[config.mk]
export PLATFORM = ihp-sg13g2
export DESIGN_NAME = comperator_scan_ctrl
export DESIGN_NICKNAME = d
export VERILOG_FILES = /design/src/rtl/comp_scan_pkg.sv /design/src/rtl/comperator_scan_upd.sv /design/src/rtl/comperator_scan_ctrl.sv
export SDC_FILE = /design/constraint.sdc
export NUM_CORES = 1
export LEC_CHECK = 0
export BUFFER_PORTS_ARGS = -buffer_cell sg13g2_buf_2
export CORE_AREA = 22 22 135 138
export DETAILED_ROUTE_END_ITERATION = 8
export DIE_AREA = 0 0 157 160
export GPL_TIMING_DRIVEN = 0
export PLACE_DENSITY = 0.52
export SYNTH_ARGS = -nofsm -noshare
export SYNTH_HDL_FRONTEND = slang
export SYNTH_SLANG_ARGS = --single-unit
[constraint.sdc]
create_clock -name clk -period 1.48 [get_ports clk]
set_input_delay 0.074 -clock clk [delete_from_list [all_inputs] [get_ports clk]]
set_output_delay 0.074 -clock clk [all_outputs]
set_load 0.03 [all_outputs]
[src/rtl/comp_scan_pkg.sv]
// Shared definitions for the serial arg-min/arg-max scan engine:
// FSM state encodings and the selection-mode constants.
package comp_scan_pkg;

    typedef enum logic [1:0] {
        ST_IDLE = 2'd0,
        ST_SCAN = 2'd1,
        ST_DONE = 2'd2
    } scan_state_t;

    localparam logic SEL_GREAT = 1'b1;
    localparam logic SEL_SMALL = 1'b0;

endpackage

[src/rtl/comperator_scan_upd.sv]
// Combinational replace decision for one accumulator slot.
// A candidate wins only if it carries valid data and either the slot is
// empty or its [hi:lo] field is strictly better in the selected direction,
// so ties always keep the element that arrived first.
module comperator_scan_upd
    import comp_scan_pkg::*;
#(
    parameter int data_wd = 16,
    parameter int hi      = 15,
    parameter int lo      = 0
) (
    input  logic [data_wd-1:0] best_dat,
    input  logic               best_dv,
    input  logic [data_wd-1:0] cand_dat,
    input  logic               cand_dv,
    input  logic               mode,
    output logic               replace
);

    logic [hi-lo:0] best_fld_s;
    logic [hi-lo:0] cand_fld_s;

    assign best_fld_s = best_dat[hi:lo];
    assign cand_fld_s = cand_dat[hi:lo];

    // Decide whether the candidate displaces the current slot contents
    always_comb begin
        replace = 1'b0;
        if (!cand_dv) begin
            replace = 1'b0;
        end else if (!best_dv) begin
            replace = 1'b1;
        end else if (mode == SEL_GREAT) begin
            replace = (cand_fld_s > best_fld_s);
        end else if (mode == SEL_SMALL) begin
            replace = (cand_fld_s < best_fld_s);
        end else begin
            replace = 1'b0;
        end
    end

endmodule

[src/rtl/comperator_scan_ctrl.sv]
// Sequential arg-min/arg-max engine: scans one frame of metrics over a
// valid/ready stream, keeps the running best in registers and presents it
// on a result handshake.
// Optional macro COMP_SCAN_SECOND_EN adds a runner-up result (res2_*).
module comperator_scan_ctrl
    import comp_scan_pkg::*;
#(
    parameter int data_wd = 16,
    parameter int idx_wd  = 4,
    parameter int hi      = 15,
    parameter int lo      = 0
) (
    input  logic               clk,
    input  logic               rst_n,
    input  logic               start,
    input  logic [idx_wd:0]    cfg_len,
    input  logic               cfg_great_n_small,
    input  logic [data_wd-1:0] in_dat,
    input  logic               in_dv,
    input  logic               in_vld,
    output logic               in_rdy,
    output logic [data_wd-1:0] res_dat,
    output logic [idx_wd-1:0]  res_idx,
    output logic               res_dv,
    output logic               res_vld,
    input  logic               res_rdy,
`ifdef COMP_SCAN_SECOND_EN
    output logic [data_wd-1:0] res2_dat,
    output logic [idx_wd-1:0]  res2_idx,
    output logic               res2_dv,
`endif
    output logic               busy
);

    localparam int cnt_wd = idx_wd + 1;

    scan_state_t          state_r;
    scan_state_t          state_nxt_s;
    logic [cnt_wd-1:0]    cnt_r;
    logic [cnt_wd-1:0]    len_r;
    logic                 mode_r;
    logic [data_wd-1:0]   best_dat_r;
    logic [idx_wd-1:0]    best_idx_r;
    logic                 best_dv_r;
    logic                 in_rdy_r;
    logic                 res_vld_r;
    logic                 busy_r;
    logic                 start_s;
    logic                 accept_s;
    logic                 last_s;
    logic                 repl_best_s;

    // Counter has one extra bit so a full 2^idx_wd frame never wraps early
    assign start_s  = (state_r == ST_IDLE) && start;
    assign accept_s = (state_r == ST_SCAN) && in_vld && in_rdy_r;
    assign last_s   = (cnt_r == (len_r - cnt_wd'(1)));

    comperator_scan_upd #(
        .data_wd (data_wd),
        .hi      (hi),
        .lo      (lo)
    ) u_upd_best (
        .best_dat (best_dat_r),
        .best_dv  (best_dv_r),
        .cand_dat (in_dat),
        .cand_dv  (in_dv),
        .mode     (mode_r),
        .replace  (repl_best_s)
    );

    // Next-state logic of the IDLE/SCAN/DONE controller
    always_comb begin
        state_nxt_s = state_r;
        case (state_r)
            ST_IDLE: begin
                if (start) begin
                    if (cfg_len != cnt_wd'(0)) begin
                        state_nxt_s = ST_SCAN;
                    end else begin
                        state_nxt_s = ST_DONE;
                    end
                end else begin
                    state_nxt_s = ST_IDLE;
                end
            end
            ST_SCAN: begin
                if (accept_s && last_s) begin
                    state_nxt_s = ST_DONE;
                end else begin
                    state_nxt_s = ST_SCAN;
                end
            end
            ST_DONE: begin
                if (res_rdy) begin
                    state_nxt_s = ST_IDLE;
                end else begin
                    state_nxt_s = ST_DONE;
                end
            end
            default: state_nxt_s = ST_IDLE;
        endcase
    end

    // State register and registered handshake/status outputs
    always_ff @(posedge clk or negedge rst_n) begin
        if (!rst_n) begin
            state_r   <= ST_IDLE;
            in_rdy_r  <= 1'b0;
            res_vld_r <= 1'b0;
            busy_r    <= 1'b0;
        end else begin
            state_r   <= state_nxt_s;
            in_rdy_r  <= (state_nxt_s == ST_SCAN);
            res_vld_r <= (state_nxt_s == ST_DONE);
            busy_r    <= (state_nxt_s != ST_IDLE);
        end
    end

    // Config latch, beat counter and best-element accumulator
    always_ff @(posedge clk or negedge rst_n) begin
        if (!rst_n) begin
            cnt_r      <= '0;
            len_r      <= '0;
            mode_r     <= SEL_SMALL;
            best_dat_r <= '0;
            best_idx_r <= '0;
            best_dv_r  <= 1'b0;
        end else if (start_s) begin
            cnt_r      <= '0;
            len_r      <= cfg_len;
            mode_r     <= cfg_great_n_small;
            best_dat_r <= '0;
            best_idx_r <= '0;
            best_dv_r  <= 1'b0;
        end else if (accept_s) begin
            cnt_r <= cnt_r + cnt_wd'(1);
            if (repl_best_s) begin
                best_dat_r <= in_dat;
                best_idx_r <= cnt_r[idx_wd-1:0];
                best_dv_r  <= 1'b1;
            end
        end
    end

`ifdef COMP_SCAN_SECOND_EN
    logic [data_wd-1:0] sec_dat_r;
    logic [idx_wd-1:0]  sec_idx_r;
    logic               sec_dv_r;
    logic               repl_sec_s;

    comperator_scan_upd #(
        .data_wd (data_wd),
        .hi      (hi),
        .lo      (lo)
    ) u_upd_sec (
        .best_dat (sec_dat_r),
        .best_dv  (sec_dv_r),
        .cand_dat (in_dat),
        .cand_dv  (in_dv),
        .mode     (mode_r),
        .replace  (repl_sec_s)
    );

    // Runner-up slot: a new winner demotes the old best, else strict update
    always_ff @(posedge clk or negedge rst_n) begin
        if (!rst_n) begin
            sec_dat_r <= '0;
            sec_idx_r <= '0;
            sec_dv_r  <= 1'b0;
        end else if (start_s) begin
            sec_dat_r <= '0;
            sec_idx_r <= '0;
            sec_dv_r  <= 1'b0;
        end else if (accept_s) begin
            if (repl_best_s) begin
                sec_dat_r <= best_dat_r;
                sec_idx_r <= best_idx_r;
                sec_dv_r  <= best_dv_r;
            end else if (repl_sec_s) begin
                sec_dat_r <= in_dat;
                sec_idx_r <= cnt_r[idx_wd-1:0];
                sec_dv_r  <= 1'b1;
            end
        end
    end

    assign res2_dat = sec_dat_r;
    assign res2_idx = sec_idx_r;
    assign res2_dv  = sec_dv_r;
`endif

    assign in_rdy  = in_rdy_r;
    assign res_vld = res_vld_r;
    assign busy    = busy_r;
    assign res_dat = best_dat_r;
    assign res_idx = best_idx_r;
    assign res_dv  = best_dv_r;

endmodule

==> reports/metrics.csv, run 1 <==
metric,value,unit
Startpoint Class,flip-flop,
nature of the critical path endpoint,flip-flop,
Layout area overhead,23.0,%
max-fanout violation count,0,
sequential fraction of design power,48.7,%
proportion of layout cells with a drive suffix above 1,26.0,%
antenna cells,0,
critical path data arrival time,1650,ps
setup repair after global routing missed its margin,true,
# IOs,52,
final hold vios,0,
Slowest Stage Delay on Critical Path,250,ps
Post-Syn Nets,241,
outcome,"finished, violations left",
CP most frequent cell,a221oi_1,
Crit-path slowest cell,mux2_2,
Final Critical Period,1540,ps
clock network power share,10.9,%
Synth Register Bits,35,
yosys warns,1,
GRT Total Usage,4.62,%
DRC,0,
Final Net Count,321,
setup ws final,-62.0,ps
Pleak,537,nW
gp weighted congestion,0.503,
achievable frequency,648,MHz
"Reg clk slew, reported paths",40,ps
antenna-violating nets left,0,
WS Path Type,flip-flop to flip-flop,
grt ovf,0,
DRT Wirelength,8.21,mm
initial antenna violation count,0,
Yosys top cell by area,dfrbpq_1,
DR vias/cell,5.70,
worst relative slew slack,84.3,%
Synth Instances,213,
buffer depth of the longest clock path,2,
mapped cell area,0.00371,sq mm
count of cell types in the netlist,28,
die height,160,microns
area share of the leading cell type in the synthesized netlist,46.3,%
final setup vio count,21,
post-detail-place hpwl,6.49,mm
sequential area share after synthesis,46.3,%
Post-synth top flop,dfrbpq_1,
placed insts,275,
max-cap violations,0,
DR iter-0 viols,78,
hold buffers post-CTS,0,
Comb pwr share,40.4,%
"Req. time, crit path",1590,ps
initial core utilization,29.0,%
# Taps,0,
first-pass GRT wire length,12.2,mm
H-tree depth,3,
clock skew,4.81,ps
Setup WS pre-CTS,-299,ps
Int Pwr,0.00299,W
CTS Root Cell,buf_4,
number of global-route vias before repair,1754,
later-pin clock latency in the skew report,230,ps
chip width,157,microns
"Slew Viols, Final",0,
1st-pass router iterations,4,
Worst-Margin Slew,395,ps
worst-path cell chain,"nand2b_2, a221oi_1, a221oi_1, or4_1, a221oi_1, mux2_2, buf_8, buf_2, mux2_1",
core area,0.0128,sq mm
Syn Area/Cell,17.4,sq um
WL/cell,27.7,microns
sw frac,30.2,%
final std cells w/o fill,296,
most common cell in the netlist,dfrbpq_1,
die footprint,0.0251,sq mm
Post-synth top cells,"dfrbpq_1 (35), mux2_1 (26), nor2_1 (20), nor2b_1 (19), nand2b_1 (14)",
PwrDens,939,mW/mm^2
largest net degree at the start of global routing,9,
CTS tree,done,
switching power total,0.00129,W
failing checks,setup timing,
DR vias,1688,
row count,30,
Peak VDD IR,0.00567,V
"Max FO, Critical Path",3,
Tcrit/Tclk final,104,%
Synth area leaders,"dfrbpq_1 (46%), mux2_1 (13%), nor2b_1 (4.7%)",
Port Buffers,51,
Inserted Clock Buffers,9,
HP Class,input port to flip-flop,
clock sink total,35,
cells by family after synthesis:
logic type / synth area share (%)
and+or+nand+nor: 21.7
DFF: 46.3
AOI/OAI and AO/OA: 7.44
muxes: 13.3
xor gates and xnor gates: 7.05
buffers and inverters: 4.21
per-stage QoR:
stage                     power (W)  TNS (ps)  utilization, %  hold WS [ps]  instance area, sq um
after global routing        0.00452     -2850            35.6          19.2                  4560
final                       0.00428      -924            35.6          42.5                  4560
after CTS                   0.00431     -1960            35.4          32.3                  4530
after floorplan             0.00321         0               -           171                  3710
after detailed placement    0.00372     -4590            33.2           272                  4250
after global placement      0.00366      -759            32.6           272                  4170
sequential cells by signal, summed over array words and instances (netlist names), 4 cells and up:
name / count
cnt_r: 5
res_dat: 16
len_r: 5
res_idx: 4
routing by layer:
layer	GRT usage, %	routed length (microns)	vias up
Metal1	-	-	924
Metal2	11.5	4450	747
Metal3	7.44	3660	17
Metal4	0	100	0
Metal5	0	0	-
power groups by stage:
stage	clock network, W	registers [W]	logic (W)
after detailed placement	0	0.00211	0.00161
after CTS	0.000481	0.00209	0.00173
after global routing	0.000522	0.00213	0.00187
after global placement	0	0.00209	0.00157
final	0.000466	0.00209	0.00173
after floorplan	0	0.00228	0.000927
cell type report:
| cell class | instances | area [sq um] |
|---|---|---|
| inverter | 13 | 72.6 |
| multi-input combinational | 160 | 1830 |
| clock buffer | 9 | 131 |
| buffer | 5 | 85.3 |
| fill | 841 | 8230 |
| timing repair buffer | 69 | 689 |
| sequential | 35 | 1720 |
| clock inverter | 5 | 27.2 |
worst paths after layout:
| path | from | to | slack (ps) | depth (start not counted) |
|---|---|---|---|---|
| hold reg to reg | mode_r$_DFFE_PN0P_ | mode_r$_DFFE_PN0P_ | 340 | 1 |
| min in group asynchronous | rst_n | res_dat[6]$_DFFE_PN0P_ | 180 | 2 |
| setup reg to reg | res_dat[0]$_DFFE_PN0P_ | res_idx[1]$_DFFE_PN0P_ | -60 | 9 |
| hold / removal | cfg_great_n_small | mode_r$_DFFE_PN0P_ | 40 | 2 |
| setup / recovery | res_dat[0]$_DFFE_PN0P_ | res_idx[1]$_DFFE_PN0P_ | -60 | 9 |
| max in group asynchronous | rst_n | res_dat[11]$_DFFE_PN0P_ | 700 | 4 |
repair_timing:
action / 4_1_cts / 5_1_grt
pin swaps: 4 / 4
setup buffers: 6 / 1
resized for setup: 13 / 2
endpoints found under the setup margin: 20 / 21
endpoints found under the hold margin: 0 / 0
cells in the final DEF, fill, tap and decap left out, drive strengths merged:
cell type and count:
dfrbpq 35, nor4 2, and2 2, inv 18, o21ai 10, nand4 3, a21oi 11, nor3 7
or2 1, buf 83, or4 3, nor2b 19, nand2b 17, xor2 11, nand3 4, nand3b 1
xnor2 7, a221oi 4, a22oi 2, nor2 20, nand2 8, and4 1, mux2 27
worst max-delay path, delay by kind of cell (launching register included):
kind	cells	cell delay [ps]
and+or+nand+nor	2	240
AOI/OAI and AO/OA	3	430
muxes	2	380
buffers and inverters	2	180
DFF	1	190
(Power assumes the default switching activity.)
==> run 2: changes to the inputs <==
TNS_END_PERCENT = 1   (was default)
==> reports/metrics.csv, run 2 (synthesized netlist as in run 1, its figures left out) <==
metric,value,unit
outcome,"finished, violations left",
failing checks,setup timing,
clock sink total,35,
DR vias,1669,
worst relative slew slack,84.4,%
CTS tree,done,
chip width,157,microns
# Taps,0,
nature of the critical path endpoint,flip-flop,
gp weighted congestion,0.503,
post-detail-place hpwl,6.49,mm
R2R Setup Slk,-60,ps
Hold Crit Start,cfg_great_n_small,
Hold Path End,mode_r$_DFFE_PN0P_,
antenna cells,0,
worst reg2reg startpoint,res_dat[0]$_DFFE_PN0P_,
max-cap violations,0,
Setup crit start,res_dat[0]$_DFFE_PN0P_,
Setup WS pre-CTS,-299,ps
proportion of layout cells with a drive suffix above 1,25.8,%
1st-pass router iterations,4,
setup repair after global routing missed its margin,true,
"commonest non-fill, non-tap cell in the layout",buf_2,
Peak VDD IR,0.00566,V
H-tree depth,3,
largest net degree at the start of global routing,9,
Routed Metal3 length,3.64,mm
Worst-Margin Slew,392,ps
DR vias/cell,5.66,
DRT Wirelength,8.21,mm
core area,0.0128,sq mm
critical path data arrival time,1650,ps
DRC,0,
Port Buffers,51,
most frequent cells in the layout,"buf_2 (52), dfrbpq_1 (33), mux2_1 (26), nor2_1 (20), nor2b_1 (19)",
max-fanout violation count,0,
Final Critical Period,1540,ps
placed insts,275,
final std cells w/o fill,295,
number of global-route vias before repair,1754,
grt ovf,0,
buffer depth of the longest clock path,2,
antenna-violating nets left,0,
max FFs per register,16,
initial core utilization,29.0,%
"Req. time, crit path",1590,ps
hold path depth,2,
WL/cell,27.8,microns
hold buffers post-CTS,0,
achievable frequency,648,MHz
final setup vio count,20,
reg2reg path depth,9,
CTS Root Cell,buf_4,
row count,30,
HP Class,input port to flip-flop,
Layout area overhead,22.8,%
# IOs,52,
"Max FO, Critical Path",3,
Final Net Count,320,
initial antenna violation count,0,
"Core Util, Final",35.6,%
Startpoint Class,flip-flop,
setup ws final,-62.2,ps
Pleak,537,nW
placed standard-cell area,0.00425,sq mm
Tcrit/Tclk final,104,%
WS Path Type,flip-flop to flip-flop,
design area,0.00455,sq mm
"Slew Viols, Final",0,
Hold WS,42.9,ps
Crit Reg-Reg Endpoint,res_idx[1]$_DFFE_PN0P_,
DR iter-0 viols,75,
Metal4 wire len,99,microns
die height,160,microns
PwrDens,940,mW/mm^2
Metal2 Wirelength,4.47,mm
clock skew,5.44,ps
Inserted Clock Buffers,9,
"Reg clk slew, reported paths",40,ps
first-pass GRT wire length,12.2,mm
GRT Total Usage,4.62,%
final hold vios,0,
die footprint,0.0251,sq mm
later-pin clock latency in the skew report,230,ps
## run 2: how the worst max path moves through the flow
stage                                  end  slack (ps)  depth (start not counted)
CTS                 res_idx[0]$_DFFE_PN0P_        -110                          9
global placement    res_dat[1]$_DFFE_PN0P_         -40                          8
detailed placement  res_idx[3]$_DFFE_PN0P_        -300                          9
global route        res_idx[2]$_DFFE_PN0P_        -160                          9
finish              res_idx[1]$_DFFE_PN0P_         -60                          9
floorplan           res_idx[1]$_DFFE_PN0P_           6                          8
## run 2: power breakdown
group	total [W]	internal, W	switching (W)
registers	0.00209	0.00184	0.000249
logic	0.00172	0.000914	0.000807
clock network	0.000467	0.000233	0.000234
total	0.00427	0.00298	0.00129
## run 2: critical path: stages, from the launching register on
cell	delay (ps)
dfrbpq_2	190
nand2b_2	50
a221oi_1	150
a221oi_1	100
or4_1	190
a221oi_1	180
mux2_2	250
buf_8	90
buf_2	90
mux2_1	130
## run 2: cell type report
cell class / count / area (sq um)
Buffer: 5 / 85.3
Multi-Input combinational cell: 160 / 1830
Clock inverter: 5 / 27.2
Fill cell: 841 / 8240
Sequential cell: 35 / 1720
Timing Repair Buffer: 68 / 680
Clock buffer: 9 / 131
Inverter: 13 / 72.6
## run 2: timing repair
item,4_1_cts,5_1_grt
setup buffers,6,0
gates resized for setup,13,1
endpoints found under the setup margin,20,21
pin swaps,4,4
## run 2: metal layers
| layer | part of all wire [%] | vias up | track usage (%) |
|---|---|---|---|
| Metal4 | 1.2 | 0 | 0 |
| Metal3 | 44 | 17 | 7.44 |
| Metal5 | 0 | - | 0 |
| Metal2 | 54 | 730 | 11.5 |
| Metal1 | - | 922 | - |
## run 2: per-stage QoR
step                      total power (W)  setup TNS [ps]
after global routing              0.00451           -2860
final                             0.00427            -925
after global placement            0.00366            -759
after detailed placement          0.00372           -4590
after floorplan                   0.00321               0
after CTS                         0.00431           -1960
==> run 3: changes to the inputs <==
RECOVER_POWER = 100   (was default)
==> reports/metrics.csv, run 3 (synthesized netlist as in run 1, its figures left out) <==
metric,value,unit
Pleak,538,nW
setup repair after global routing missed its margin,true,
core area,0.0128,sq mm
clock skew,5.11,ps
Int Pwr,0.00293,W
"commonest non-fill, non-tap cell in the layout",buf_1,
CTS Root Cell,buf_4,
largest net degree at the start of global routing,9,
max-cap violations,0,
Port Buffers,51,
DR vias,1683,
GRT Total Usage,4.62,%
failing checks,setup timing,
# Taps,0,
clock sink total,35,
number of global-route vias before repair,1754,
DR vias/cell,5.71,
clock network power share,11.1,%
Comb pwr share,39.5,%
placed insts,275,
die footprint,0.0251,sq mm
CTS tree,done,
Metal2 Wirelength,4.43,mm
HP Class,input port to flip-flop,
CP most frequent cell,a221oi_1,
"Req. time, crit path",1590,ps
"Slew Viols, Final",0,
Layout area overhead,21.6,%
setup ws final,-63.1,ps
Peak VDD IR,0.00564,V
critical path data arrival time,1650,ps
chip width,157,microns
most frequent cells in the layout,"buf_1 (39), dfrbpq_1 (33), buf_2 (28), mux2_1 (26), nor2_1 (20)",
row count,30,
DRC,0,
buffer depth of the longest clock path,2,
DRT Wirelength,8.16,mm
post-detail-place hpwl,6.49,mm
design area,0.00451,sq mm
"Max FO, Critical Path",3,
achievable frequency,648,MHz
sequential fraction of design power,49.4,%
worst-path cell chain,"nand2b_2, a221oi_1, a221oi_1, or4_1, a221oi_1, mux2_2, buf_8, buf_2, mux2_1",
initial antenna violation count,0,
WL/cell,27.7,microns
die height,160,microns
Metal4 wire len,92,microns
grt ovf,0,
WS Path Type,flip-flop to flip-flop,
DR iter-0 viols,86,
antenna cells,0,
Tcrit/Tclk final,104,%
max FFs per register,16,
Worst-Margin Slew,381,ps
Slowest Stage Delay on Critical Path,250,ps
initial core utilization,29.0,%
1st-pass router iterations,4,
first-pass GRT wire length,12.2,mm
gp weighted congestion,0.503,
Inserted Clock Buffers,9,
"Reg clk slew, reported paths",40,ps
nature of the critical path endpoint,flip-flop,
Routed Metal3 length,3.64,mm
placed standard-cell area,0.00425,sq mm
Crit-path slowest cell,mux2_2,
final setup vio count,20,
Final Net Count,320,
hold buffers post-CTS,0,
PwrDens,936,mW/mm^2
outcome,"finished, violations left",
final std cells w/o fill,295,
worst relative slew slack,84.8,%
antenna-violating nets left,0,
max-fanout violation count,0,
proportion of layout cells with a drive suffix above 1,17.6,%
sw frac,30.5,%
Tot Pwr,0.00422,W
later-pin clock latency in the skew report,230,ps
Final Critical Period,1540,ps
switching power total,0.00129,W
final hold vios,0,
top routing layer used,Metal4,
# IOs,52,
H-tree depth,3,
Startpoint Class,flip-flop,
run 3: power groups by stage:
| stage | Sequential [W] | Clock, W | Combinational [W] |
|---|---|---|---|
| 5_1_grt | 0.00213 | 0.000522 | 0.00181 |
| 3_5_place_dp | 0.00211 | 0 | 0.00161 |
| 2_1_floorplan | 0.00228 | 0 | 0.000927 |
| 6_report | 0.00208 | 0.000467 | 0.00166 |
| 3_3_place_gp | 0.00209 | 0 | 0.00157 |
| 4_1_cts | 0.00209 | 0.000481 | 0.00173 |
run 3: path summary, 6_finish.rpt:
kind	start	to	slack, ps	cells after the start
max	res_dat[0]$_DFFE_PN0P_	res_idx[1]$_DFFE_PN0P_	-60	9
min	cfg_great_n_small	mode_r$_DFFE_PN0P_	40	2
max reg2reg	res_dat[0]$_DFFE_PN0P_	res_idx[1]$_DFFE_PN0P_	-60	9
min reg2reg	res_dv$_DFFE_PN0P_	res_dv$_DFFE_PN0P_	330	2
max in group asynchronous	rst_n	res_dat[11]$_DFFE_PN0P_	700	4
min in group asynchronous	rst_n	res_dat[6]$_DFFE_PN0P_	170	2
run 3: critical path: cells and delay by family, from the launching register on:
kind / cells / cell delay [ps]
AO/OA/AOI/OAI: 3 / 430
buffers and inverters: 2 / 180
flip-flops: 1 / 190
multiplexers: 2 / 380
AND/OR/NAND/NOR: 2 / 240
run 3: area by class of cell:
| class | count | area, sq um |
|---|---|---|
| Timing Repair Buffer | 68 | 637 |
| Clock buffer | 9 | 131 |
| Buffer | 5 | 85.3 |
| Inverter | 13 | 72.6 |
| Fill cell | 849 | 8290 |
| Multi-Input combinational cell | 160 | 1830 |
| Clock inverter | 5 | 27.2 |
| Sequential cell | 35 | 1720 |
run 3: metrics by stage:
stage               hold slack, ps  utilization (%)  worst slack [ps]  setup TNS (ps)
floorplan                      171                -              5.98               0
global placement               272             32.6             -43.5            -759
detailed placement             272             33.2              -299           -4590
CTS                           32.3             35.4              -114           -1960
global route                  19.2             35.2              -157           -2860
finish                        42.9             35.2             -63.1            -921
run 3: per-layer routing:
| metal | up-vias | global-route usage, % |
|---|---|---|
| Metal3 | 14 | 7.44 |
| Metal1 | 920 | - |
| Metal4 | 0 | 0 |
| Metal2 | 749 | 11.5 |
| Metal5 | - | 0 |
run 3: what timing repair did:
action,CTS,global route
gates resized for setup,13,1
setup buffers,6,0
endpoints found under the setup margin,20,21
endpoints found under the hold margin,0,0
pin swaps,4,4
